`src/rtl/core_mem_pipe_pkg.sv`:
```
// rtl/core_mem_pipe_pkg.sv - shared types for the memory pipeline stage
package core_mem_pipe_pkg;

  typedef enum logic [1:0] {
    BYTE  = 2'd0,
    HALF  = 2'd1,
    WORD  = 2'd2,
    DWORD = 2'd3
  } mem_size_t;

  typedef enum logic [1:0] {
    IDLE = 2'd0,
    REQ  = 2'd1,
    RESP = 2'd2
  } mem_pipe_state_t;

  // Fields of an accepted memory op that outlive the EX handshake
  typedef struct packed {
    logic      is_store;
    mem_size_t size;
    logic      sign_ext;
    logic [2:0] off;
    logic      write_enable;
  } mem_op_t;

  function automatic logic [3:0] size_bytes(input mem_size_t size);
    return 4'd1 << size;
  endfunction

endpackage

```
`src/rtl/core_mem_pipe_if.sv`:
```
// rtl/core_mem_pipe_if.sv - EX op, data bus and writeback signal bundle
interface core_mem_pipe_if #(
  parameter int XLEN  = 64,
  parameter int REG_W = 5
);
  localparam int STRB_W = XLEN / 8;

  logic              in_valid;
  logic              in_ready;
  logic [XLEN-1:0]   in_addr;
  logic [XLEN-1:0]   in_wdata;
  logic [XLEN-1:0]   in_result;
  logic              in_is_load;
  logic              in_is_store;
  logic [1:0]        in_size;
  logic              in_signed;
  logic [REG_W-1:0]  in_regnum;
  logic              in_write_enable;

  logic              mem_req_valid;
  logic              mem_req_ready;
  logic [XLEN-1:0]   mem_req_addr;
  logic              mem_req_we;
  logic [STRB_W-1:0] mem_req_strb;
  logic [XLEN-1:0]   mem_req_wdata;
  logic              mem_resp_valid;
  logic [XLEN-1:0]   mem_resp_rdata;

  logic              wb_valid;
  logic [REG_W-1:0]  wb_regnum;
  logic              wb_write_enable;
  logic [XLEN-1:0]   wb_data;
  logic              misalign;

  modport slave (
    input  in_valid, in_addr, in_wdata, in_result, in_is_load, in_is_store,
           in_size, in_signed, in_regnum, in_write_enable,
           mem_req_ready, mem_resp_valid, mem_resp_rdata,
    output in_ready, mem_req_valid, mem_req_addr, mem_req_we, mem_req_strb,
           mem_req_wdata, wb_valid, wb_regnum, wb_write_enable, wb_data, misalign
  );

  modport master (
    output in_valid, in_addr, in_wdata, in_result, in_is_load, in_is_store,
           in_size, in_signed, in_regnum, in_write_enable,
           mem_req_ready, mem_resp_valid, mem_resp_rdata,
    input  in_ready, mem_req_valid, mem_req_addr, mem_req_we, mem_req_strb,
           mem_req_wdata, wb_valid, wb_regnum, wb_write_enable, wb_data, misalign
  );

endinterface

```
`src/rtl/core_mem_pipe_lane_align.sv`:
```
// rtl/core_mem_pipe_lane_align.sv - byte-lane strobe/shift, load extraction and misalign decode
module mem_lane_align
  import core_mem_pipe_pkg::*;
#(
  parameter int XLEN = 64,
  localparam int STRB_W = XLEN / 8,
  localparam int OFF_W = $clog2(STRB_W)
) (
  input  logic [OFF_W-1:0]  off,
  input  mem_size_t         size,
  input  logic              sign_ext,
  input  logic [XLEN-1:0]   wdata,
  input  logic [XLEN-1:0]   rdata,
  output logic [STRB_W-1:0] strb,
  output logic [XLEN-1:0]   wdata_lane,
  output logic [XLEN-1:0]   load_data,
  output logic              misalign
);

  logic [XLEN-1:0] shifted;
  logic [63:0]     word_ext;

  always_comb begin
    strb       = STRB_W'((17'd1 << size_bytes(size)) - 17'd1) << off;
    wdata_lane = wdata << {off, 3'b000};
    shifted    = rdata >> {off, 3'b000};
    word_ext   = {{32{sign_ext & shifted[31]}}, shifted[31:0]};
    case (size)
      BYTE:    load_data = {{(XLEN-8){sign_ext & shifted[7]}}, shifted[7:0]};
      HALF:    load_data = {{(XLEN-16){sign_ext & shifted[15]}}, shifted[15:0]};
      WORD:    load_data = word_ext[XLEN-1:0];
      default: load_data = shifted;
    endcase
    // A dword has no legal lane on a 32-bit bus
    misalign = (|(off & OFF_W'(size_bytes(size) - 4'd1))) |
               ((size == DWORD) && (XLEN == 32));
  end

endmodule

```
`src/rtl/core_mem_pipe.sv`:
```
// rtl/core_mem_pipe.sv - MEM stage: EX handshake, variable-latency data bus, one writeback per op
module core_mem_pipe
  import core_mem_pipe_pkg::*;
#(
  parameter int XLEN  = 64,
  parameter int REG_W = 5
) (
  input logic            clock,
  input logic            reset_n,
  input logic            flush,
  core_mem_pipe_if.slave bus
);

  localparam int STRB_W = XLEN / 8;
  localparam int OFF_W  = $clog2(STRB_W);

  mem_pipe_state_t   state, state_next;
  mem_op_t           op;
  logic [REG_W-1:0]  op_regnum;
  logic              accept;
  logic              is_mem;

  logic [OFF_W-1:0]  la_off;
  mem_size_t         la_size;
  logic              la_sign;
  logic [STRB_W-1:0] la_strb;
  logic [XLEN-1:0]   la_wdata;
  logic [XLEN-1:0]   la_load;
  logic              la_misalign;

  assign accept = bus.in_valid & bus.in_ready & ~flush;
  assign is_mem = bus.in_is_load | bus.in_is_store;

  // One aligner serves both the incoming op (IDLE) and the latched op (RESP)
  always_comb begin
    if (state == IDLE) begin
      la_off  = bus.in_addr[OFF_W-1:0];
      la_size = mem_size_t'(bus.in_size);
      la_sign = bus.in_signed;
    end else begin
      la_off  = op.off[OFF_W-1:0];
      la_size = op.size;
      la_sign = op.sign_ext;
    end
  end

  mem_lane_align #(.XLEN(XLEN)) u_align (
    .off        (la_off),
    .size       (la_size),
    .sign_ext   (la_sign),
    .wdata      (bus.in_wdata),
    .rdata      (bus.mem_resp_rdata),
    .strb       (la_strb),
    .wdata_lane (la_wdata),
    .load_data  (la_load),
    .misalign   (la_misalign)
  );

  always_ff @(posedge clock or negedge reset_n) begin
    if (!reset_n) state <= IDLE;
    else          state <= state_next;
  end

  always_comb begin
    state_next = state;
    case (state)
      IDLE:    if (accept && is_mem && !la_misalign) state_next = REQ;
      REQ:     if (bus.mem_req_ready) state_next = op.is_store ? IDLE : RESP;
      RESP:    if (bus.mem_resp_valid) state_next = IDLE;
      default: state_next = IDLE;
    endcase
  end

  always_comb begin
    bus.in_ready      = (state == IDLE);
    bus.mem_req_valid = (state == REQ);
  end

  always_ff @(posedge clock or negedge reset_n) begin
    if (!reset_n) begin
      op                  <= '0;
      op_regnum           <= '0;
      bus.mem_req_addr    <= '0;
      bus.mem_req_we      <= 1'b0;
      bus.mem_req_strb    <= '0;
      bus.mem_req_wdata   <= '0;
      bus.wb_valid        <= 1'b0;
      bus.wb_regnum       <= '0;
      bus.wb_write_enable <= 1'b0;
      bus.wb_data         <= '0;
      bus.misalign        <= 1'b0;
    end else begin
      bus.wb_valid <= 1'b0;
      bus.misalign <= 1'b0;
      case (state)
        IDLE: begin
          if (accept && is_mem && la_misalign) begin
            bus.misalign <= 1'b1;
          end else if (accept && is_mem) begin
            op <= '{is_store:     bus.in_is_store,
                    size:         mem_size_t'(bus.in_size),
                    sign_ext:     bus.in_signed,
                    off:          3'(bus.in_addr[OFF_W-1:0]),
                    write_enable: bus.in_write_enable};
            op_regnum         <= bus.in_regnum;
            bus.mem_req_addr  <= {bus.in_addr[XLEN-1:OFF_W], OFF_W'(0)};
            bus.mem_req_we    <= bus.in_is_store;
            bus.mem_req_strb  <= la_strb;
            bus.mem_req_wdata <= la_wdata;
          end else if (accept) begin
            bus.wb_valid        <= 1'b1;
            bus.wb_regnum       <= bus.in_regnum;
            bus.wb_write_enable <= bus.in_write_enable;
            bus.wb_data         <= bus.in_result;
          end
        end
        REQ: begin
          if (bus.mem_req_ready && op.is_store) begin
            bus.wb_valid        <= 1'b1;
            bus.wb_regnum       <= op_regnum;
            bus.wb_write_enable <= 1'b0;
            bus.wb_data         <= '0;
          end
        end
        RESP: begin
          if (bus.mem_resp_valid) begin
            bus.wb_valid        <= 1'b1;
            bus.wb_regnum       <= op_regnum;
            bus.wb_write_enable <= op.write_enable;
            bus.wb_data         <= la_load;
          end
        end
        default: ;
      endcase
    end
  end

endmodule
```
`src/flat_wrapper.sv`:
```
// flat-port wrapper written by rule: the top's interface ports become plain ports
module core_mem_pipe_flat import core_mem_pipe_pkg::*;
#(
  parameter int XLEN  = 64,
  parameter int REG_W = 5
)
  (clock, reset_n, flush, bus_in_valid, bus_in_addr, bus_in_wdata, bus_in_result, bus_in_is_load, bus_in_is_store, bus_in_size, bus_in_signed, bus_in_regnum, bus_in_write_enable, bus_mem_req_ready, bus_mem_resp_valid, bus_mem_resp_rdata, bus_in_ready, bus_mem_req_valid, bus_mem_req_addr, bus_mem_req_we, bus_mem_req_strb, bus_mem_req_wdata, bus_wb_valid, bus_wb_regnum, bus_wb_write_enable, bus_wb_data, bus_misalign);
  core_mem_pipe_if #(.XLEN(XLEN), .REG_W(REG_W)) bus_i ();
  input logic clock;
  input logic reset_n;
  input logic flush;
  input wire logic [$bits(bus_i.in_valid)-1:0] bus_in_valid;
  input wire logic [$bits(bus_i.in_addr)-1:0] bus_in_addr;
  input wire logic [$bits(bus_i.in_wdata)-1:0] bus_in_wdata;
  input wire logic [$bits(bus_i.in_result)-1:0] bus_in_result;
  input wire logic [$bits(bus_i.in_is_load)-1:0] bus_in_is_load;
  input wire logic [$bits(bus_i.in_is_store)-1:0] bus_in_is_store;
  input wire logic [$bits(bus_i.in_size)-1:0] bus_in_size;
  input wire logic [$bits(bus_i.in_signed)-1:0] bus_in_signed;
  input wire logic [$bits(bus_i.in_regnum)-1:0] bus_in_regnum;
  input wire logic [$bits(bus_i.in_write_enable)-1:0] bus_in_write_enable;
  input wire logic [$bits(bus_i.mem_req_ready)-1:0] bus_mem_req_ready;
  input wire logic [$bits(bus_i.mem_resp_valid)-1:0] bus_mem_resp_valid;
  input wire logic [$bits(bus_i.mem_resp_rdata)-1:0] bus_mem_resp_rdata;
  output wire logic [$bits(bus_i.in_ready)-1:0] bus_in_ready;
  output wire logic [$bits(bus_i.mem_req_valid)-1:0] bus_mem_req_valid;
  output wire logic [$bits(bus_i.mem_req_addr)-1:0] bus_mem_req_addr;
  output wire logic [$bits(bus_i.mem_req_we)-1:0] bus_mem_req_we;
  output wire logic [$bits(bus_i.mem_req_strb)-1:0] bus_mem_req_strb;
  output wire logic [$bits(bus_i.mem_req_wdata)-1:0] bus_mem_req_wdata;
  output wire logic [$bits(bus_i.wb_valid)-1:0] bus_wb_valid;
  output wire logic [$bits(bus_i.wb_regnum)-1:0] bus_wb_regnum;
  output wire logic [$bits(bus_i.wb_write_enable)-1:0] bus_wb_write_enable;
  output wire logic [$bits(bus_i.wb_data)-1:0] bus_wb_data;
  output wire logic [$bits(bus_i.misalign)-1:0] bus_misalign;
  assign bus_i.in_valid = bus_in_valid;
  assign bus_i.in_addr = bus_in_addr;
  assign bus_i.in_wdata = bus_in_wdata;
  assign bus_i.in_result = bus_in_result;
  assign bus_i.in_is_load = bus_in_is_load;
  assign bus_i.in_is_store = bus_in_is_store;
  assign bus_i.in_size = bus_in_size;
  assign bus_i.in_signed = bus_in_signed;
  assign bus_i.in_regnum = bus_in_regnum;
  assign bus_i.in_write_enable = bus_in_write_enable;
  assign bus_i.mem_req_ready = bus_mem_req_ready;
  assign bus_i.mem_resp_valid = bus_mem_resp_valid;
  assign bus_i.mem_resp_rdata = bus_mem_resp_rdata;
  assign bus_in_ready = bus_i.in_ready;
  assign bus_mem_req_valid = bus_i.mem_req_valid;
  assign bus_mem_req_addr = bus_i.mem_req_addr;
  assign bus_mem_req_we = bus_i.mem_req_we;
  assign bus_mem_req_strb = bus_i.mem_req_strb;
  assign bus_mem_req_wdata = bus_i.mem_req_wdata;
  assign bus_wb_valid = bus_i.wb_valid;
  assign bus_wb_regnum = bus_i.wb_regnum;
  assign bus_wb_write_enable = bus_i.wb_write_enable;
  assign bus_wb_data = bus_i.wb_data;
  assign bus_misalign = bus_i.misalign;
  core_mem_pipe #(.XLEN(XLEN), .REG_W(REG_W)) u_core (.clock(clock), .reset_n(reset_n), .flush(flush), .bus(bus_i));
endmodule
```
`config.mk`:
```
export PLATFORM = ihp-sg13g2
export DESIGN_NAME = core_mem_pipe_flat
export DESIGN_NICKNAME = d
export VERILOG_FILES = /design/src/rtl/core_mem_pipe_pkg.sv /design/src/rtl/core_mem_pipe_if.sv /design/src/rtl/core_mem_pipe_lane_align.sv /design/src/rtl/core_mem_pipe.sv /design/src/flat_wrapper.sv
export SDC_FILE = /design/constraint.sdc
export NUM_CORES = 1
export LEC_CHECK = 0
export BUFFER_PORTS_ARGS = -buffer_cell sg13g2_buf_4
export CAP_MARGIN = 0
export CORE_ASPECT_RATIO = 1.25
export CORE_MARGIN = 24
export CORE_UTILIZATION = 53
export DETAILED_ROUTE_END_ITERATION = 7
export GPL_TIMING_DRIVEN = 0
export PLACE_DENSITY = 0.83
export REMOVE_ABC_BUFFERS = 1
export SLEW_MARGIN = 20
export SYNTH_ARGS = -nofsm -noshare
export SYNTH_HDL_FRONTEND = slang
export SYNTH_SLANG_ARGS = --single-unit
export TNS_END_PERCENT = 30
```
`constraint.sdc`:
```
create_clock -name clock -period 2.5 [get_ports clock]
set_input_delay 0.125 -clock clock [delete_from_list [all_inputs] [get_ports clock]]
set_output_delay 0.125 -clock clock [all_outputs]
set_load 0.01 [all_outputs]
```
# ---- After elaboration in Yosys (flattened, before gate mapping)
# Cells that the tools add are included.
dict set report classes {
  bitwise_logic 9
  n_eq_ne 11
  reduce_logical 12
  shift 5
  mux 35
  addsub 2
}
# operator count
set ops {}
lappend ops {{$pmux W64 S3} 2}
lappend ops {{$mux W64} 5}
lappend ops {{$shl A64 B6 Y64} 1}
lappend ops {{$shr A64 B6 Y64} 1}
lappend ops {{$mux W5} 5}
lappend ops {{$pmux W5 S3} 1}
lappend ops {{$mux W1} 13}
lappend ops {{$ne A2 B2 Y1 const B} 6}
lappend ops {{$mux W2} 5}
lappend ops {{$shl A1 B4 Y8 const A} 1}
lappend ops {{$shl A8 B3 Y8} 1}
lappend ops {{$sub A8 B1 Y8 const B} 1}
lappend ops {{$pmux W1 S3} 2}
lappend ops {{$pmux W2 S3} 1}
lappend ops {{$reduce_and A3 Y1} 2}
lappend ops {{$reduce_and A6 Y1} 1}
lappend ops {{$and A1 B1 Y1} 5}
lappend ops {{$eq A2 B1 Y1 const B} 2}
lappend ops {{$eq A2 B2 Y1 const B} 2}
lappend ops {{$logic_and A1 B1 Y1} 4}
lappend ops {{$logic_not A2 Y1} 2}
lappend ops {{$shl A1 B2 Y4 const A} 1}
lappend ops {{$and A3 B3 Y3} 1}
lappend ops {{$mux W3} 1}
lappend ops {{7 further kinds} 8}
dict set report totals {
  reg_bits 220
  inputBits 273
  word_cells 89
  output_inout_bits 211
}

# ---- Logic depth before layout (Yosys ltp)
# Gate-level depths: netlist of run 1.
dict set report depth {
  depth_word 10
  ltp_mapped 14
  ltp_nobuf 9
}

# ---- Hierarchy
# From an unflattened synthesis of run 1, not the netlist that was laid out.
dict set report unflattened {
  cells_unflattened 1338
  hier_area_um2 25383.8
}
# mod cells_per_inst n_inst area_per_inst_um2 seq_area_each_um2
set by_module_without_submodules {}
lappend by_module_without_submodules {core_mem_pipe 782 1 18557.6 10777.5}
lappend by_module_without_submodules {mem_lane_align 556 1 6826.2 0.0}

# ---- Worst setup path before layout of run 1
# OpenSTA, ideal clock, no wires.
dict set report synth_path {
  kind {register -> register}
  start {register u_core.state[0]}
  end {register, netlist name u_core.bus.wb_data[59]}
  arrival_ns 1.638
  path_stages_with_launch 14
  synth_period_minus_slack_ns 1.755
  setup_ns 0.117
  t_required_ns 2.383
  n_path_buf 6
  slack_ns 0.745
  cell_sequence {dfrbpq_1 > buf_4 > or2_1 > buf_4 > mux2_1 > buf_4 > mux4_1 > a221oi_1 > buf_2 > a221oi_1 > buf_4 > buf_8 > a221oi_1 > a21o_1}
}
dict set report synth_via {
  elab_chain_len 9
  word_cells_on_any_way 31
  classes_between {add/sub: 1; eq/ne: 9; shift: 2; mux: 6; bitwise: 6; reduce/logical: 7}
}
# element line_no
set synth_lines {}
lappend synth_lines {{from (decl)} core_mem_pipe.sv:17} ;# mem_pipe_state_t state, state_next;
lappend synth_lines {{from (signal assigned)} core_mem_pipe.sv:61} ;# else state <= state_next;
lappend synth_lines {{parallel branches: the longest is 9 deep, another holds $shr A64 B6 Y64} n/a}
# Parallel ways; which one is timed is not known. The select of a mux whose other input is x is not followed.
# A chain may end at the register's enable or synchronous reset.

# ---- Worst setup path after layout of run 1
dict set report layout_path {
  start {register u_core.state[1]}
  end {register, netlist name u_core.bus.mem_req_wdata[42]}
}
dict set report layout_via {
  elab_chain_len 9
  word_cells_on_any_way 14
  classes_between {add/sub: 1; shift: 2; mux: 2; bitwise: 4; reduce/logical: 5}
}
# element line_no
set layout_lines {}
lappend layout_lines {{$logic_not A2 Y1 *} {core_mem_pipe.sv:36, core_mem_pipe.sv:75, core_mem_pipe.sv:95}}
lappend layout_lines {{$mux W2} core_mem_pipe.sv:36} ;# if (state == IDLE) begin
lappend layout_lines {{$shl A1 B2 Y4} n/a}
lappend layout_lines {{$sub A3 B1 Y3} core_mem_pipe_lane_align.sv:35} ;# misalign = (|(off & OFF_W'(size_bytes(size) - 4'd1))) |
lappend layout_lines {{$and A3 B3 Y3} core_mem_pipe_lane_align.sv:35}
lappend layout_lines {{$reduce_or A3 Y1} core_mem_pipe_lane_align.sv:35}
lappend layout_lines {{$logic_and A1 B1 Y1} core_mem_pipe.sv:97} ;# if (accept && is_mem && la_misalign) begin
lappend layout_lines {{$not A1 Y1 (no line)} n/a}
lappend layout_lines {{$reduce_and A3 Y1 (no line)} n/a}
# Every way passes the cells marked *; elsewhere a longest branch is shown, timed or not.

==> results of run 1 <==
[area by class of cell]
| class | count | area share (%) |
|---|---|---|
| inverters | 21 | 0.344 |
| clock inverters | 1 | 0.0322 |
| tie cells | 3 | 0.0645 |
| flip-flops and latches | 220 | 31.9 |
| multi-input cells | 973 | 34.9 |
| repair buffers | 753 | 28.7 |
| clock buffers | 33 | 4.11 |
[registers in the layout, summed over array words and instances (netlist names)]
register and flops:
u_core.bus.wb_write_enable 1, u_core.op_regnum 5, u_core.bus.mem_req_wdata 64, u_core.op 8
u_core.bus.mem_req_addr 61, u_core.state 2, u_core.bus.mem_req_strb 8, u_core.bus.misalign 1
u_core.bus.wb_valid 1, u_core.bus.wb_regnum 5, u_core.bus.wb_data 64
[per-layer routing]
metal,wire length [um],part of all wire [%],GRT usage (%),vias up
Metal2,41300,47,38.2,7081
Metal4,7620,8.6,1.69,26
Metal5,158,0.18,0,-
Metal1,-,-,-,6448
Metal3,39000,44,24.8,889
[critical path: cells and delay by family (launching register included)]
| family | cells | cell delay [ns] |
|---|---|---|
| flops | 1 | 0.19 |
| buf+inv | 12 | 1.24 |
| compound gates | 3 | 0.34 |
| simple gates | 3 | 0.38 |
| mux | 1 | 0.20 |
[timing repair]
action,4_1_cts,5_1_grt
setup buffers,19,6
endpoints found under the setup margin,216,104
hold endpoints to repair,19,16
hold buffers,19,16
cloned,0,0
pin swaps,5,8
gates resized for setup,78,37
[power by group through the flow]
stage | clock network, mW | registers, mW | logic (mW)
after floorplan | 0 | 7.72 | 3.55
after global placement | 0 | 7.54 | 7.24
after detailed placement | 0 | 7.53 | 6.99
after CTS | 2.81 | 7.54 | 7.28
after global routing | 2.96 | 7.69 | 7.96
final | 2.85 | 7.60 | 7.54
[stage by stage]
stage          power (mW)  setup WS [ns]  cell area (um2)
2_1_floorplan        11.3          -6.13            22700
3_3_place_gp         14.8          -9.20            29600
3_5_place_dp         14.5          -1.52            31200
4_1_cts              17.6        0.00431            33300
5_1_grt              18.6        -0.0619            33800
6_report             18.0         0.0251            33800
[layout by cell type (no fill, tap or decap), types with 2 or more instances in the layout]
cell type / instances
inv_1: 20
dfrbpq_1: 219
a21oi_1: 46
dlygate4sd3_1: 35
nor2_1: 42
o21ai_1: 144
or2_1: 2
mux2_2: 6
or3_1: 6
mux4_1: 25
and4_1: 5
buf_2: 23
nand3b_1: 2
buf_8: 15
tielo: 3
nand4_1: 16
nand2_1: 184
nand3_1: 35
buf_4: 509
a21o_1: 58
buf_1: 176
nor3_1: 30
a221oi_1: 67
buf_16: 28
a22oi_1: 46
nor2b_1: 11
nand2b_1: 18
nor3_2: 2
mux2_1: 197
and2_1: 24
and3_1: 2
[worst max-delay path by stage]
stage,from,endpoint,slack (ns),depth (start not counted)
2_1_floorplan,u_core.state[1],u_core.op[1],-6.13,6
3_5_place_dp,u_core.state[1],u_core.bus.mem_req_addr[62],-1.52,19
5_1_grt,u_core.state[1],u_core.bus.wb_data[39],-0.06,15
4_1_cts,u_core.state[1],u_core.bus.mem_req_wdata[42],0.004,19
6_report,u_core.state[1],u_core.bus.mem_req_wdata[42],0.03,19
3_3_place_gp,u_core.state[1],u_core.bus.mem_req_wdata[11],-9.20,6
[cells by family after synthesis]
logic type	synth area share, %
multiplexers	19.4
AND/OR/NAND/NOR	13.3
buffers and inverters	5.57
other	0.0304
AO/OA/AOI/OAI	16.5
flip-flops	45.2
==> flow_metrics.tcl, run 1 <==
set metrics [dict create \
    setup_viol 0 \
    place_congestion 0.607 \
    utilization_pct 76.0 \
    comb_power_share_pct 41.9 \
    r2r_cells 19 \
    vias_per_cell 7.21 \
    cp.required_ns 2.68 \
    path_common_cell "buf_4" \
    clockRootBuffer "buf_8" \
    max_freq_ghz 0.404 \
    post-route-drc-count 0 \
    wire_per_inst_um 44.0 \
    end_kind "flip-flop" \
    hold_slack_ns 0.0197 \
    peakVddDrop_mv 7.71 \
    grt_pass1_vias 13800 \
    layout.nets 2278 \
    routed_wl_mm 88.1 \
    fin_crit_sh_pct 99.0 \
    n_fill_cell 1715 \
    rows 62 \
    switching_share_pct 30.6 \
    netlist_area_um2 23900 \
    p_per_area_nw_per_um2 533 \
    synthTopCellsByCount "dfrbpq_1 (220), mux2_1 (203), nand2_1 (185)" \
    drt_iter0_drc 1319 \
    worstHoldPathCells 3 \
    hp-class "in2reg" \
    dp.cells 1916 \
    clock_sinks 220 \
    gr-total-overflow 0 \
    whs_endpoint "u_core.bus.wb_data[41]" \
    ys_top_cells_by_area "dfrbpq_1 (45%), mux2_1 (15%), nand2_1 (5.6%)" \
    num_tap_cells 0 \
    grt_max_degree 9 \
    drtAntennaViolNets 0 \
    seq_power_share_pct 42.2 \
    synthCells 1355 \
    fp.dieH_um 285 \
    finalCriticalPeriod_ns 2.47 \
    relSlewSlack_pct 72.5 \
    finalHoldViolCount 0 \
    ys_types 31 \
    worstReg2RegEnd "u_core.bus.mem_req_wdata[42]" \
    path_clk_slew_ns 0.03 \
    outcome "completed" \
    boundaryPins 484 \
    cts_buffers 33 \
    r2r_slack_ns 0.03 \
    dr_total_vias 14400 \
    seq_area_frac_synth_pct 45.2 \
    crit_slowest_cell "mux2_2" \
    cts_buffer_depth 3 \
    cellInternalPower_mw 12.5 \
    hpwlAfterDp_mm 66.8 \
    chipWidth_um 238 \
    leakage_nw 1010 \
    critPathMaxStageDelay_ns 0.20 \
    instances_no_fill 2004 \
    syn_area_per_cell_um2 17.6 \
    grt_pass1_wl_mm 119 \
    dr.pass1.iters 7 \
    multi_input_area_um2 11800 \
    ys_warn_count 1 \
    synth_area_leader_cell "dfrbpq_1" \
    p_clk_share_pct 15.8 \
    ys_ff_latch 220 \
    grt_antenna_before_repair 0 \
    clk_latency_ns 0.31 \
    maxCapViolations 0 \
    grtUsageTotal_pct 15.8 \
    synth_top_area_share_pct 45.2 \
    tns_ns 0 \
    synth.most_common_cell "dfrbpq_1" \
    initial_core_util_pct 53.7 \
    startpoint_type "flip-flop" \
    clock_skew_ns 0.0133 \
    min-delay-start "bus_in_result[41]" \
    seqCellArea_um2 10800 \
    crit_chain "buf_8 -> buf_4 -> or2_2 -> buf_8 -> mux2_2 -> buf_8 -> buf_4 -> buf_4 -> a21o_1 -> a22oi_1 -> nand3b_1 -> buf_4 -> buf_2 -> buf_8 -> buf_4 -> buf_4 -> buf_4 -> nor3_2 -> a21o_1" \
    syn2layout_area_growth_pct 41.5 \
    p_sw_mw 5.50 \
    drive_above_1_share_pct 29.4 \
    synth_ff_type "dfrbpq_1" \
    path_class "reg2reg" \
    htree_num_levels 2 \
    cts_tree "built" \
    cp.arrival_ns 2.65 \
    rr_startpoint "u_core.state[1]" \
    n_antenna_cell 0 \
    io_buffers 480 \
    drv_slew 0 \
    max_slew.worst_pin.slew_ns 0.689 \
    drv_fanout 0 \
    core-area_um2 44400 \
    die_area_um2 67800 \
    path_max_fanout 8 \
]
No activity file was read; power rests on OpenSTA's default activity.
==> run 2: changes to the inputs <==
--- a/config.mk
+++ b/config.mk
@@ -14,6 +14,7 @@
 export GPL_TIMING_DRIVEN = 0
 export PLACE_DENSITY = 0.83
 export REMOVE_ABC_BUFFERS = 1
+export SETUP_SLACK_MARGIN = 0.5
 export SLEW_MARGIN = 20
 export SYNTH_ARGS = -nofsm -noshare
 export SYNTH_HDL_FRONTEND = slang
==> run 2 against run 1 <==
Compared with the run above: sequential share of layout area down 1.7 points; global-route usage up 0.45 points; total power up 5.6%; wire length up 7.0%; core utilization up 4.4 points; combinational power up 13%; flip-flop and latch count unchanged; cell count up 2.0%; non-clock buffer count up 41; setup slack better by 0.067 ns; clock power about the same; die area unchanged; largest power group is now combinational cells; highest routed layer unchanged.
==> flow_metrics.tcl, run 2 (synthesis gave the netlist of run 1 again) <==
set metrics [dict create \
    peakVddDrop_mv 8.78 \
    maxCapViolations 0 \
    clock_skew_ns 0.0114 \
    worstHoldPathCells 3 \
    drive_above_1_share_pct 32.5 \
    vias_per_cell 7.40 \
    r2r_slack_ns 0.09 \
    core-area_um2 44400 \
    clock_sinks 220 \
    chipWidth_um 238 \
    drv_slew 0 \
    grt_pass1_wl_mm 122 \
    clk_latency_ns 0.31 \
    relSlewSlack_pct 85.3 \
    cts_tree "built" \
    layout_common_cells "buf_4 (503), dfrbpq_1 (220), mux2_1 (200), nand2_1 (177), buf_1 (157)" \
    htree_num_levels 2 \
    routed_wl_mm 94.2 \
    rsz0062_at_grt "true" \
    syn2layout_area_growth_pct 49.7 \
    fp.dieH_um 285 \
    grt_max_degree 9 \
    cp-startpoint "u_core.state[1]" \
    grt_pass1_vias 14000 \
    finalCriticalPeriod_ns 2.41 \
    hpwlAfterDp_mm 66.8 \
    drt_iter0_drc 1713 \
    post-route-drc-count 0 \
    startpoint_type "flip-flop" \
    critPathMaxStageDelay_ns 0.25 \
    path_clk_slew_ns 0.03 \
    drv_fanout 0 \
    outcome "completed" \
    utilization_pct 80.4 \
    wire_per_inst_um 46.1 \
    io_buffers 480 \
    leakage_nw 966 \
    dr_total_vias 15100 \
    place_congestion 0.607 \
    path_common_cell "buf_16" \
    crit_slowest_cell "mux4_1" \
    hp-class "in2reg" \
    fin_crit_sh_pct 96.3 \
    final_common_cell "buf_4" \
    path_class "reg2reg" \
    rr_startpoint "u_core.state[1]" \
    dr.pass1.iters 5 \
    cts_buffers 33 \
    num_tap_cells 0 \
    finalHoldViolCount 0 \
    n_antenna_cell 0 \
    die_area_um2 67800 \
    clockRootBuffer "buf_8" \
    layout.nets 2319 \
    max_slew.worst_pin.slew_ns 0.369 \
    cp.arrival_ns 2.60 \
    path_max_fanout 6 \
    crit_chain "buf_8 -> buf_16 -> buf_16 -> or2_1 -> buf_8 -> buf_16 -> mux2_1 -> buf_8 -> buf_16 -> buf_16 -> mux4_1 -> a221oi_1 -> buf_1 -> buf_2 -> a22oi_1 -> buf_4 -> a221oi_1 -> a21o_1" \
    cp-endpoint "u_core.bus.wb_data[26]" \
    rows 62 \
    initial_core_util_pct 53.7 \
    setup_viol 0 \
    p_per_area_nw_per_um2 532 \
    cts_buffer_depth 3 \
    grtUsageTotal_pct 16.2 \
    instances_no_fill 2045 \
    dp.cells 1916 \
    r2r_cells 18 \
    worstReg2RegEnd "u_core.bus.wb_data[26]" \
    cp.required_ns 2.69 \
    end_kind "flip-flop" \
    top_regs "u_core.bus.mem_req_wdata (64), u_core.bus.wb_data (64), u_core.bus.mem_req_addr (61)" \
    grt_antenna_before_repair 0 \
    gr-total-overflow 0 \
    max_freq_ghz 0.415 \
    boundaryPins 484 \
    drtAntennaViolNets 0 \
]
-- run 2: cell count changes in the layout (fill, tap and decap cells not counted), sizes merged --
cell and change:
dlygate4sd3 -2, buf +43
-- run 2: layer usage --
metal	routed length, um	global-route usage, %	up-vias	share of wire (%)
Metal1	-	-	6537	-
Metal2	43200	39.8	7378	46
Metal3	39800	25.1	1179	42
Metal4	11000	1.84	41	12
Metal5	280	0	-	0.30
-- run 2: worst min path at each step --
stage | start | end | slack (ns)
2_1_floorplan | bus_mem_resp_valid | u_core.state[1] | 0.21
4_1_cts | bus_in_write_enable | u_core.op[0] | 0.0001
6_report | bus_in_result[41] | u_core.bus.wb_data[41] | 0.02
3_5_place_dp | u_core.bus.wb_regnum[1] | u_core.bus.wb_regnum[1] | 0.28
3_3_place_gp | u_core.bus.mem_req_wdata[13] | u_core.bus.mem_req_wdata[13] | 0.27
5_1_grt | bus_in_addr[36] | u_core.bus.mem_req_addr[36] | -0.006
-- run 2: repair_timing --
item                                    in CTS  in global routing
endpoints found under the setup margin     219                213
setup buffers                               35                 27
hold buffers                                18                 15
pin swaps                                   23                 28
resized for setup                          213                101
endpoints found under the hold margin       18                 15
-- run 2: layout make-up --
cell class	instances	area, um2
tie cells	3	21.8
flip-flops and latches	220	10800
repair buffers	794	11500
fillers	1462	8730
multi-input cells	973	11800
clock buffers	33	1390
clock inverters	1	10.9
inverters	21	116
-- run 2: critical path, delay by kind of cell, from the launching register on --
| family | cells | cell delay (ns) |
|---|---|---|
| and+or+nand+nor | 1 | 0.11 |
| muxes | 2 | 0.39 |
| AOI/OAI and AO/OA | 4 | 0.63 |
| DFF | 1 | 0.18 |
| buffers and inverters | 11 | 0.98 |
-- run 2: power by group --
| group | internal (mW) | switching [mW] | total, mW |
|---|---|---|---|
| combinational | 4.48 | 4.03 | 8.51 |
| clock | 1.77 | 1.09 | 2.86 |
| sequential | 6.93 | 0.698 | 7.63 |
| total | 13.2 | 5.82 | 19.0 |
-- run 2: metrics by stage --
stage	TNS, ns	hold slack (ns)	power, mW	instance area (um2)	worst slack (ns)
after floorplan	-999.94	0.207	11.3	22700	-6.13
after global placement	-1568.47	0.275	14.8	29600	-9.20
after detailed placement	-233.25	0.278	14.5	31200	-1.52
after CTS	0	0.000123	18.2	34500	0.220
after global routing	-0.00659	-0.00560	19.6	35700	-0.00442
final	0	0.0228	19.0	35700	0.0918
